File: config.mk
export PLATFORM = asap7
export DESIGN_NAME = shift_register
export DESIGN_NICKNAME = d
export VERILOG_FILES = /design/src/rtl/regs_pkg.sv /design/src/rtl/dff_stage.sv /design/src/rtl/shift_register.sv
export SDC_FILE = /design/constraint.sdc
export NUM_CORES = 1
export LEC_CHECK = 0
export ABC_AREA = 1
export BUFFER_PORTS_ARGS = -buffer_cell BUFx2_ASAP7_75t_R
export CAP_MARGIN = 30
export CORE_MARGIN = 3
export CORE_UTILIZATION = 50
export CORNER = WC
export DETAILED_ROUTE_END_ITERATION = 10
export GPL_TIMING_DRIVEN = 0
export PLACE_DENSITY = 0.78
export RECOVER_POWER = 50
export SYNTH_ARGS = -nofsm -noshare
export SYNTH_HDL_FRONTEND = slang
export SYNTH_HIERARCHICAL = 1
export SYNTH_MINIMUM_KEEP_SIZE = 0
export SYNTH_SLANG_ARGS = --single-unit
File: constraint.sdc
# times in ps, capacitances in fF
create_clock -name clk -period 160 [get_ports clk]
set_input_delay 16 -clock clk [delete_from_list [all_inputs] [get_ports clk]]
set_output_delay 16 -clock clk [all_outputs]
set_load 0.5 [all_outputs]
File: src/rtl/regs_pkg.sv
// rtl/regs_pkg.sv - shared defaults and stage type for the register pipeline
//
// Purpose : default geometry of the generic delay line and the per-stage
//           word type used by the top and its flop stages.
// Ports   : none (package).
package regs_pkg;

    // Default geometry of the delay line.
    localparam int DEFAULT_WIDTH = 8;
    localparam int DEFAULT_DEPTH = 5;

    // One pipeline stage word at the default width. Parameterised instances
    // declare their own logic [WIDTH-1:0] with the same shape.
    typedef logic [DEFAULT_WIDTH-1:0] stage_t;

endpackage

File: src/rtl/dff_stage.sv
// rtl/dff_stage.sv - one WIDTH-bit pipeline flop with sync clear and enable
//
// Purpose : single storage stage of the delay line.
// Ports   : clk_i    rising-edge clock
//           reset_i  asynchronous active-low reset, clears the stage
//           en_i     load enable, 0 = hold
//           clr_i    synchronous clear, wins over en_i
//           d_i      stage input
//           q_o      stage output, driven straight from the flop
module dff_stage
    import regs_pkg::*;
#(
    parameter int WIDTH = DEFAULT_WIDTH
) (
    input  logic             clk_i,
    input  logic             reset_i,
    input  logic             en_i,
    input  logic             clr_i,
    input  logic [WIDTH-1:0] d_i,
    output logic [WIDTH-1:0] q_o
);

    logic [WIDTH-1:0] data_q;
    logic [WIDTH-1:0] data_d;

    // Priority: clear, then load, else hold.
    always_comb begin
        data_d = data_q;
        if (clr_i) begin
            data_d = '0;
        end else if (en_i) begin
            data_d = d_i;
        end
    end

    always_ff @(posedge clk_i or negedge reset_i) begin
        if (!reset_i) begin
            data_q <= '0;
        end else begin
            data_q <= data_d;
        end
    end

    assign q_o = data_q;

endmodule

File: src/rtl/shift_register.sv
// rtl/shift_register.sv - WIDTH x DEPTH register delay line with exported taps
//
// Purpose : generic delay primitive; q reproduces d delayed by DEPTH enabled
//           clock edges, and every stage is visible on taps.
// Ports   : clk    rising-edge clock
//           reset  asynchronous active-low reset, clears all stages
//           en     shift enable, 0 = all stages hold
//           clr    synchronous clear (active-high), wins over en
//           d      serial input into stage 0
//           q      stage DEPTH-1 (oldest sample)
//           taps   packed stages, taps[i*WIDTH +: WIDTH] = stage i
module shift_register
    import regs_pkg::*;
#(
    parameter int WIDTH = DEFAULT_WIDTH,
    parameter int DEPTH = DEFAULT_DEPTH
) (
    input  logic                   clk,
    input  logic                   reset,
    input  logic                   en,
    input  logic                   clr,
    input  logic [WIDTH-1:0]       d,
    output logic [WIDTH-1:0]       q,
    output logic [WIDTH*DEPTH-1:0] taps
);

    if (DEPTH < 1) begin : g_depth_check
        $error("shift_register: DEPTH must be >= 1, got %0d", DEPTH);
    end

    logic [WIDTH-1:0] stage_q [DEPTH];

    // Stage i loads from stage i-1; stage 0 loads from d. All stages share
    // en/clr so the whole line advances, holds or clears as one.
    for (genvar i = 0; i < DEPTH; i++) begin : g_stage
        logic [WIDTH-1:0] stage_in;

        if (i == 0) begin : g_head
            assign stage_in = d;
        end else begin : g_link
            assign stage_in = stage_q[i-1];
        end

        dff_stage #(
            .WIDTH (WIDTH)
        ) u_stage (
            .clk_i   (clk),
            .reset_i (reset),
            .en_i    (en),
            .clr_i   (clr),
            .d_i     (stage_in),
            .q_o     (stage_q[i])
        );

        assign taps[i*WIDTH +: WIDTH] = stage_q[i];
    end

    assign q = stage_q[DEPTH-1];

endmodule

File: asap7_excerpts/config.mk
# From asap7/config.mk (excerpt)
# The design's config.mk overrides what is set with ?=.
export DONT_USE_CELLS          = *x1p*_ASAP7* *xp*_ASAP7*
export DONT_USE_CELLS          += SDF* ICG*
export IO_PLACER_H             ?= M4
export IO_PLACER_V             ?= M5
export MIN_ROUTING_LAYER       ?= M2
export MIN_CLK_ROUTING_LAYER   ?= M4
export MAX_ROUTING_LAYER       ?= M7
File: asap7_excerpts/tech.lef
# From asap7/lef/asap7_tech_1x_201209.lef (excerpt)
LAYER M1
  TYPE ROUTING ;
  DIRECTION VERTICAL ;
  PITCH 0.036 ;
  WIDTH 0.018 ;
END M1
LAYER M2
  TYPE ROUTING ;
  DIRECTION HORIZONTAL ;
  WIDTH 0.018 ;
  PITCH 0.045 0.036 ;
END M2
LAYER M3
  TYPE ROUTING ;
  DIRECTION VERTICAL ;
  PITCH 0.036 ;
  WIDTH 0.018 ;
END M3
LAYER M4
  TYPE ROUTING ;
  DIRECTION HORIZONTAL ;
  PITCH 0.048 ;
  WIDTH 0.024 ;
END M4
LAYER M5
  TYPE ROUTING ;
  DIRECTION VERTICAL ;
  PITCH 0.048 ;
  WIDTH 0.024 ;
END M5
LAYER M6
  TYPE ROUTING ;
  DIRECTION HORIZONTAL ;
  PITCH 0.064 ;
  WIDTH 0.032 ;
END M6
LAYER M7
  TYPE ROUTING ;
  DIRECTION VERTICAL ;
  PITCH 0.064 ;
  WIDTH 0.032 ;
  TYPE ROUTING ;
  DIRECTION VERTICAL ;
END M7
# From asap7/lef/asap7sc7p5t_28_R_1x_220121a.lef (excerpt)
SITE asap7sc7p5t
  CLASS CORE ;
  SIZE 0.054 BY 0.270 ;
END asap7sc7p5t
File: asap7_excerpts/setRC.tcl
# From asap7/setRC.tcl (excerpt)
# Resistance in kohm and capacitance in fF, per um of wire. Final timing uses extracted values instead.
set_layer_rc -layer M2 -resistance 4.62311E-02 -capacitance 1.84542E-01
set_layer_rc -layer M3 -resistance 3.63251E-02 -capacitance 1.53955E-01
set_layer_rc -layer M4 -resistance 2.03083E-02 -capacitance 1.89434E-01
set_layer_rc -layer M5 -resistance 1.93005E-02 -capacitance 1.71593E-01
set_layer_rc -layer M6 -resistance 1.18619E-02 -capacitance 1.76146E-01
set_layer_rc -layer M7 -resistance 1.25311E-02 -capacitance 1.47030E-01
set_wire_rc -signal -resistance 3.23151E-02 -capacitance 1.73323E-01
set_wire_rc -clock -resistance 5.13971E-02 -capacitance 1.44549E-01
File: asap7_excerpts/cells.lib
/* An excerpt, not the whole library; the values are those that the flow read. Cells: for some kinds
   of gate, the type with the most instances after synthesis of the first run. Some cells of the
   worst setup path after layout of the first run are included. Delay tables are given for some arcs
   of that path, cut to the rows and columns near its slews and loads. Units and nominal conditions,
   the same in each file, are given once. Other cells, attributes and tables are omitted. */
/* asap7/lib/NLDM/asap7sc7p5t_INVBUF_RVT_SS_nldm_220122.lib.gz */
library (asap7sc7p5t_INVBUF_RVT_SS_nldm_211120) {
  delay_model : table_lookup;
  capacitive_load_unit (1,ff);
  leakage_power_unit : "1pW";
  time_unit : "1ps";
  voltage_unit : "1V";
  nom_temperature : 100;
  nom_voltage : 0.63;
  operating_conditions (PVT_0P63V_100C) {
    process : 1;
    temperature : 100;
    voltage : 0.63;
  }
  lu_table_template (delay_template_7x7_x1) {
    variable_1 : input_net_transition;
    variable_2 : total_output_net_capacitance;
  }
  cell (BUFx3_ASAP7_75t_R) {
    area : 0.08748;
    pin (Y) {
      direction : output;
      function : "A";
      timing () {
        related_pin : "A";
        timing_sense : positive_unate;
        timing_type : combinational;
        cell_rise (delay_template_7x7_x1) {
          index_1 ("20, 40, 80");
          index_2 ("1.44, 2.88");
          values ( \
            "27.1431, 30.8771", \
            "33.8486, 37.6256", \
            "43.5504, 47.4832" \
          );
        }
      }
    }
    pin (A) {
      direction : input;
      capacitance : 0.587707;
    }
  }
  cell (BUFx6f_ASAP7_75t_R) {
    area : 0.1458;
    pin (Y) {
      direction : output;
      function : "A";
      timing () {
        related_pin : "A";
        timing_sense : positive_unate;
        timing_type : combinational;
        cell_rise (delay_template_7x7_x1) {
          index_1 ("10, 20, 40");
          index_2 ("2.88, 5.76, 11.52");
          values ( \
            "22.4354, 26.2877, 32.9521", \
            "26.0903, 29.8465, 36.5101", \
            "32.6793, 36.4116, 43.1712" \
          );
        }
      }
    }
    pin (A) {
      direction : input;
      capacitance : 1.11924;
    }
  }
  cell (INVx2_ASAP7_75t_R) {
    area : 0.05832;
    leakage_power () {
      value : 1414.31;
    }
    pin (Y) {
      direction : output;
      function : "!A";
      timing () {
        related_pin : "A";
        timing_sense : negative_unate;
        timing_type : combinational;
        cell_rise (delay_template_7x7_x1) {
          index_1 ("20, 40, 80, 160");
          index_2 ("1.44, 2.88");
          values ( \
            "14.43, 19.3887", \
            "19.1038, 26.0429", \
            "25.2373, 34.8508", \
            "33.0349, 46.119" \
          );
        }
      }
    }
    pin (A) {
      direction : input;
      capacitance : 1.10936;
    }
  }
}
/* asap7/lib/NLDM/asap7sc7p5t_SEQ_RVT_SS_nldm_220123.lib */
library (asap7sc7p5t_SEQ_RVT_SS_nldm_220123) {
  lu_table_template (delay_template_7x7) {
    variable_1 : input_net_transition;
    variable_2 : total_output_net_capacitance;
  }
  cell (DFFASRHQNx1_ASAP7_75t_R) {
    area : 0.37908;
    leakage_power () {
      value : 4004.39;
    }
    pin (QN) {
      direction : output;
      function : "IQN";
      timing () {
        related_pin : "CLK";
        timing_sense : non_unate;
        timing_type : rising_edge;
        cell_fall (delay_template_7x7) {
          index_1 ("20, 40, 80, 160");
          index_2 ("0.72, 1.44");
          values ( \
            "85.879, 95.2297", \
            "92.7843, 102.134", \
            "103.8, 113.186", \
            "119.48, 128.851" \
          );
        }
      }
    }
    pin (CLK) {
      direction : input;
      capacitance : 0.433982;
    }
    pin (D) {
      direction : input;
      capacitance : 0.527811;
    }
    pin (RESETN) {
      direction : input;
      capacitance : 0.704025;
    }
    pin (SETN) {
      direction : input;
      capacitance : 1.02641;
    }
    ff (IQN,IQNN) {
      clear : "!SETN";
      clocked_on : "CLK";
      next_state : "!D";
      preset : "!RESETN";
    }
  }
}
/* asap7/lib/NLDM/asap7sc7p5t_SIMPLE_RVT_SS_nldm_211120.lib.gz */
library (asap7sc7p5t_SIMPLE_RVT_SS_nldm_211120) {
  cell (NAND2x1_ASAP7_75t_R) {
    area : 0.08748;
    leakage_power () {
      value : 1019.9;
    }
    pin (Y) {
      direction : output;
      function : "(!A) + (!B)";
    }
    pin (A) {
      direction : input;
      capacitance : 0.924899;
    }
    pin (B) {
      direction : input;
      capacitance : 0.924444;
    }
  }
}
### Cells and area after synthesis of the first run, for the excerpt's cell types

Instances and area:

| cell type | count | area of all instances (µm²) |
|---|---|---|
| NAND2x1 | 60 | 5.249 |
| DFFASRHQNx1 | 40 | 15.163 |
| INVx2 | 25 | 1.458 |
| BUFx6f | 5 | 0.729 |
| other types (9) | 108 | 12.539 |
| all cells | 238 | 35.138 |

### Slew, load and delay along the final worst setup path of the first run

Loads are pin plus wire capacitance. Wire resistance can move a delay away from a plain table lookup.

| launch | value |
|---|---|
| path kind | reg-to-output |
| clock arrival at the launching flip-flop | 80.6 ps |

Arcs:

| cell type | timing arc | transitions | wire delay to the input (ps) | slew at the input (ps) | load (fF) | arc delay (ps) | arrival at the output (ps) |
|---|---|---|---|---|---|---|---|
| DFFASRHQNx1 | CLK to QN | rise to fall | 0.0 | 59.6 | 1.27 | 105.3 | 185.9 |
| INVx2 | A to Y | fall to rise | 0.1 | 42.2 | 2.39 | 24.1 | 210.1 |
| BUFx3 | A to Y | rise to rise | 0.2 | 28.3 | 1.47 | 30.0 | 240.2 |
| BUFx6f | A to Y | rise to rise | 0.2 | 14.0 | 0.79 | 21.1 | 261.5 |

| at the end point | value |
|---|---|
| data arrival time | 261.6 ps |
| data required time | 144.0 ps |
| path slack | -117.6 ps |

==> run summary, run 1 <==
Max incr delay on CP = 105 ps
Starting Density = 0.5216
Total CTS buffers = 5
DPL Wire Length = 529.8 um
Yosys cell types = 13
Syn_area_per_cell = 0.1476 um^2
Share of layout cells above drive strength 1 = 0.6773
First-pass GRT wire length = 1.210 mm
Drt pass-1 iters = 2
Outcome = finished, violations left
Placed cell count = 390
Die width = 14.38 um
Final TNS setup = -6383 ps
Critical Path AT = 262 ps
Worst Tran Pin Value = 269.6 ps
Clk slew on worst S/H paths = 60 ps
Antenna fix cells = 0
PwrDens = 6652 nW/um^2
Final hold vios = 0
Max reg flops = 40
Failing checks = negative setup slack
Final WS setup = -117.6 ps
Fin crit share = 1.735
Worst skew pair latency = 76 ps
Maxcap violations = 0
Area growth syn-to-layout = 59.42%
# DRC = 0
Largest net degree at the start of global routing = 41
FF-to-FF path depth = 5
Setup Skew = 4.436 ps
FF+latch count, synth = 40
Sequential cell area fraction in the yosys report = 0.4315
Htree depth = 2
Final min period = 277.6 ps
M2 WL = 244 um
Worst setup path class = reg2out
Gr ovfl total = 0
Non-filler cells, final = 466
Mapped Area = 35.14 um^2
R2r startpoint = g_stage[4].u_stage/q_o[0]
Min-delay worst type = in2async
Core ar. = 67.36 um^2
Wire length per cell = 1.680 um
Vias per cell = 5.052
Final slew viol count = 0
Die area = 206.9 um^2
Row cnt = 30
Starting DRC count in detailed routing = 37
Clock buffer depth = 2
ANT nets after route = 0
Final setup vio count = 88
Required @ worst endpoint = 144 ps
CP max-delay cell = DFFASRHQNx1
Synth area leaders = DFFASRHQNx1 43%, NAND2x1 15%, NAND3x1 9.1%, NAND2x2 8.3%, AOI21x1 6.6%
# IOs = 60
Cell Chain, Critical Path = INVx2, BUFx3, BUFx6f
Root buffer cell = BUFx2
Vias in the first global route = 2,475
Setup crit start kind = register
Syn Inst Count = 238
CP startpoint = g_stage[4].u_stage/q_o[5]
Global-route total usage across every layer = 0.04485
Worst Setup End Kind = output port
Worst vdd ir = 2838 uV
Port bufs = 57
Area leader, netlist = DFFASRHQNx1
M3 wire len = 415 um
Layout Nets = 418
Wire length on M4 = 102 um
Top-area cell type share of the netlist area = 0.4315
Chip Height = 14.38 um
Maximum clock frequency = 3602 MHz
Via count = 2,354
CP Max Fanout = 3
Leakage power = 864.2 nW
Rel. slew slack = 0.1574
CTS Sinks = 40
RSZ-0062 raised after global routing = yes
GPL Wtd Cong = 0.5197
Drt total wl = 783 um
CTS tree = done
Ys Warns = 37
## critical path, delay by kind of cell (launching register included)
| kind | cells | cell delay (ps) |
|---|---|---|
| flops | 1 | 105 |
| buf+inv | 3 | 75 |
## report_power, final
part           total [mW]  leakage [nW]  switching [mW]  internal [mW]
logic               0.109           780          0.0637         0.0445
clock network       0.123          9.90          0.0723         0.0503
registers           0.141          74.3         0.00250          0.138
total               0.373           864           0.138          0.233
## metal layers
layer | track usage | share of wire
M7 | 0 | 0
M6 | 0 | 0
M5 | 0.01068 | 0.027
M4 | 0.03416 | 0.13
M3 | 0.09616 | 0.53
M2 | 0.07702 | 0.31
## per-stage QoR
stage	setup slack, ps	power, mW	instance area [um^2]	utilization	hold WS (ps)
final	-117.6	0.3726	56.02	0.8316	4.757
after global routing	-132.5	0.3877	56.02	0.8316	7.101
after CTS	-111.5	0.3586	51.29	0.7615	9.679
after detailed placement	-32.32	0.2173	42.81	0.6355	35.47
after global placement	-28.41	0.2166	42.81	0.6355	35.08
after floorplan	-23.96	0.1994	36.90	-	-12.25
## kinds of logic after synthesis
| group | synth area share |
|---|---|
| AO/OA/AOI/OAI | 0.06639 |
| buffers and inverters | 0.1515 |
| flip-flops | 0.4315 |
| other | 0.006224 |
| AND/OR/NAND/NOR | 0.3444 |
## cell usage in the layout, fill, tap and decap left out
| cell type | instances |
|---|---|
| BUFx3 | 62 |
| NAND2x2 | 55 |
| INVx2 | 45 |
| BUFx6f | 42 |
| BUFx2 | 41 |
| DFFASRHQNx1 | 40 |
| TIEHIx1 | 40 |
| NAND2x1 | 25 |
| AOI21x1 | 20 |
| NAND3x2 | 14 |
| NAND3x1 | 6 |
| BUFx12f | 5 |
| INVx3 | 5 |
| NOR2x2 | 5 |
| BUFx10 | 1 |
## cell type report
type / count / area (um^2)
Buffer: 18 / 2.741
Fill cell: 279 / 11.34
Tie cell: 40 / 1.750
Timing Repair Buffer: 126 / 12.67
Multi-Input combinational cell: 125 / 18.31
Tap cell: 60 / 1.750
Sequential cell: 40 / 15.16
Inverter: 50 / 2.989
Clock buffer: 7 / 0.6415
## cell usage after synthesis (all sizes together)
cell type / count
AOI21: 20
BUF: 18
DFFASRHQN: 40
INV: 50
NAND2: 80
NAND3: 20
NOR2: 5
TIEHI: 5
## final timing paths
check	end	slack, ps
setup reg to reg	g_stage[4].u_stage/q_o[0]	-84
hold / removal	g_stage[4].u_stage/q_o[1]	5
min in group clk	g_stage[0].u_stage/q_o[1]	16
setup / recovery	taps[37]	-118
hold reg to reg	g_stage[1].u_stage/q_o[3]	106
max in group asynchronous	g_stage[1].u_stage/q_o[1]	89
## what timing repair did
action | in CTS | in global routing
setup endpoints to repair | 88 | 88
hold buffers | 23 | 0
endpoints found under the hold margin | 80 | 0
pin swaps | 6 | 26
gates resized for setup | 122 | 92
setup buffers | 38 | 29
Note: power is estimated with default switching activity, not from simulation.
==> inputs of run 2 (changes only) <==
CELL_PAD_IN_SITES_DETAIL_PLACEMENT = 0   (was default)
CELL_PAD_IN_SITES_GLOBAL_PLACEMENT = 1   (was default)
CORE_UTILIZATION = 40   (was 50)
PLACE_DENSITY = default   (was 0.78)
PLACE_DENSITY_LB_ADDON = 0.1   (was default)
==> run 2 against run 1 <==
Compared with the run above:
- worst setup slack better by 6.5 ps
- highest routed layer unchanged
- wire length down 8.3%
- clock-buffer cell count up 1
- the flow still finishes with violations (negative setup slack)
- largest power group unchanged
- critical endpoint is now taps[35]
==> run summary, run 2 (same netlist as run 1, synthesis figures left out) <==
Vias per cell = 4.817
Largest net degree at the start of global routing = 41
Final slew viol count = 0
Htree depth = 2
Sw Share = 0.3706
First-pass GRT wire length = 1.110 mm
Worst R2R Setup Slack = -57 ps
Root buffer cell = BUFx2
Clk slew on worst S/H paths = 57 ps
Setup Skew = 7.091 ps
R2r startpoint = g_stage[1].u_stage/q_o[6]
Final setup vio count = 88
CTS tree = done
Min-delay worst type = in2reg
Area growth syn-to-layout = 61.16%
Total CTS buffers = 5
Final min period = 271.1 ps
Non-filler cells, final = 475
PwrDens = 6673 nW/um^2
Final WS setup = -111.1 ps
Final core area utilization = 0.6803
Drt total wl = 718 um
Wire length on M4 = 104 um
Final hold vios = 0
CP startpoint = g_stage[4].u_stage/q_o[3]
Via count = 2,288
Max reg flops = 40
Internal power = 237.0 uW
Row cnt = 33
Starting DRC count in detailed routing = 15
Maximum clock frequency = 3689 MHz
Antenna fix cells = 0
Worst hold start = d[1]
Wire length per cell = 1.512 um
RSZ-0062 raised after global routing = yes
Fin crit share = 1.694
Worst Setup End Kind = output port
# IOs = 60
Port bufs = 57
Clock power frac = 0.329
Outcome = finished, violations left
Combinational fraction of design power = 0.298
Gr ovfl total = 0
Layout Nets = 420
Worst vdd ir = 3681 uV
Power Total = 377.9 uW
Placed cell count = 396
Worst Tran Pin Value = 115.8 ps
Rel. slew slack = 0.6382
Share of layout cells above drive strength 1 = 0.6773
DPL Wire Length = 532.8 um
Failing checks = negative setup slack
Chip Height = 15.37 um
ANT nets after route = 0
Switch Pwr = 140.0 uW
Required @ worst endpoint = 144 ps
Vias in the first global route = 2,264
Drt pass-1 iters = 3
Commonest non-fill, non-tap cells in the layout = 54 x BUFx3, 54 x NAND2x2, 47 x BUFx2, 46 x BUFx6f, 45 x INVx2
CTS Sinks = 40
GPL Wtd Cong = 0.5131
Power share of the sequential group = 0.373
Design Area, Final = 56.63 um^2
Core ar. = 83.24 um^2
Leakage power = 868.3 nW
Maxcap violations = 0
Die width = 15.37 um
Die area = 236.3 um^2
Starting Density = 0.4221
Worst skew pair latency = 80 ps
M2 WL = 223 um
CP Max Fanout = 3
M3 wire len = 366 um
Critical Path AT = 255 ps
Clock buffer depth = 2
Setup crit start kind = register
Area after DPL = 42.98 um^2
Worst setup path class = reg2out
# DRC = 0
Global-route total usage across every layer = 0.03797
## run 2: cell types whose count changed in the layout (fill, tap and decap cells not counted), sizes merged
cell / change
BUF: +3
## run 2: timing repair
item | 4_1_cts | 5_1_grt
pin swaps | 7 | 26
gates resized for setup | 127 | 91
endpoints found under the hold margin | 80 | 16
setup buffers | 43 | 18
setup endpoints to repair | 88 | 88
hold buffers | 26 | 3
## run 2: power groups by stage
stage                     Combinational (mW)  Sequential, mW  Clock (mW)
after detailed placement              0.0720           0.146           0
after floorplan                       0.0540           0.145           0
after global placement                0.0717           0.146           0
after global routing                   0.119           0.141       0.134
final                                  0.112           0.141       0.125
after CTS                             0.0970           0.141       0.127
## run 2: final timing paths
kind	end	depth (start not counted)
max	taps[35]	3
max reg2reg	g_stage[2].u_stage/q_o[6]	4
min reg2reg	g_stage[3].u_stage/q_o[4]	4
max in group asynchronous	g_stage[0].u_stage/q_o[0]	6
min	g_stage[0].u_stage/q_o[1]	5
min in group asynchronous	g_stage[4].u_stage/q_o[7]	5
## run 2: per-stage QoR
| stage | worst slack [ps] | setup TNS [ps] | hold WS, ps |
|---|---|---|---|
| finish | -111.1 | -6239 | 10.85 |
| global route | -123.3 | -7169 | 4.072 |
| CTS | -111.4 | -6372 | 7.885 |
| detailed placement | -34.28 | -1164 | 36.08 |
| global placement | -29.21 | -1092 | 35.66 |
| floorplan | -23.96 | -807.4 | -12.25 |
## run 2: layout make-up
class	count	area (um^2)
tie cells	40	1.750
fillers	445	26.61
inverters	50	2.989
plain buffers	18	2.741
clock buffers	8	0.6853
well taps	66	1.925
repair buffers	128	13.12
multi-input cells	125	18.25
flip-flops and latches	40	15.16
## run 2: per-layer routing
metal / GRT usage / vias to the layer above / share of wire
M1: - / 967 / -
M2: 0.06510 / 1202 / 0.31
M3: 0.07974 / 92 / 0.51
M4: 0.03141 / 27 / 0.14
M5: 0.008749 / 0 / 0.032
M6: 0 / 0 / 0
M7: 0 / - / 0
## run 2: critical path: stages, from the launching register on
cell,delay (ps)
DFFASRHQNx1,103
INVx2,24
BUFx3,29
BUFx6f,21
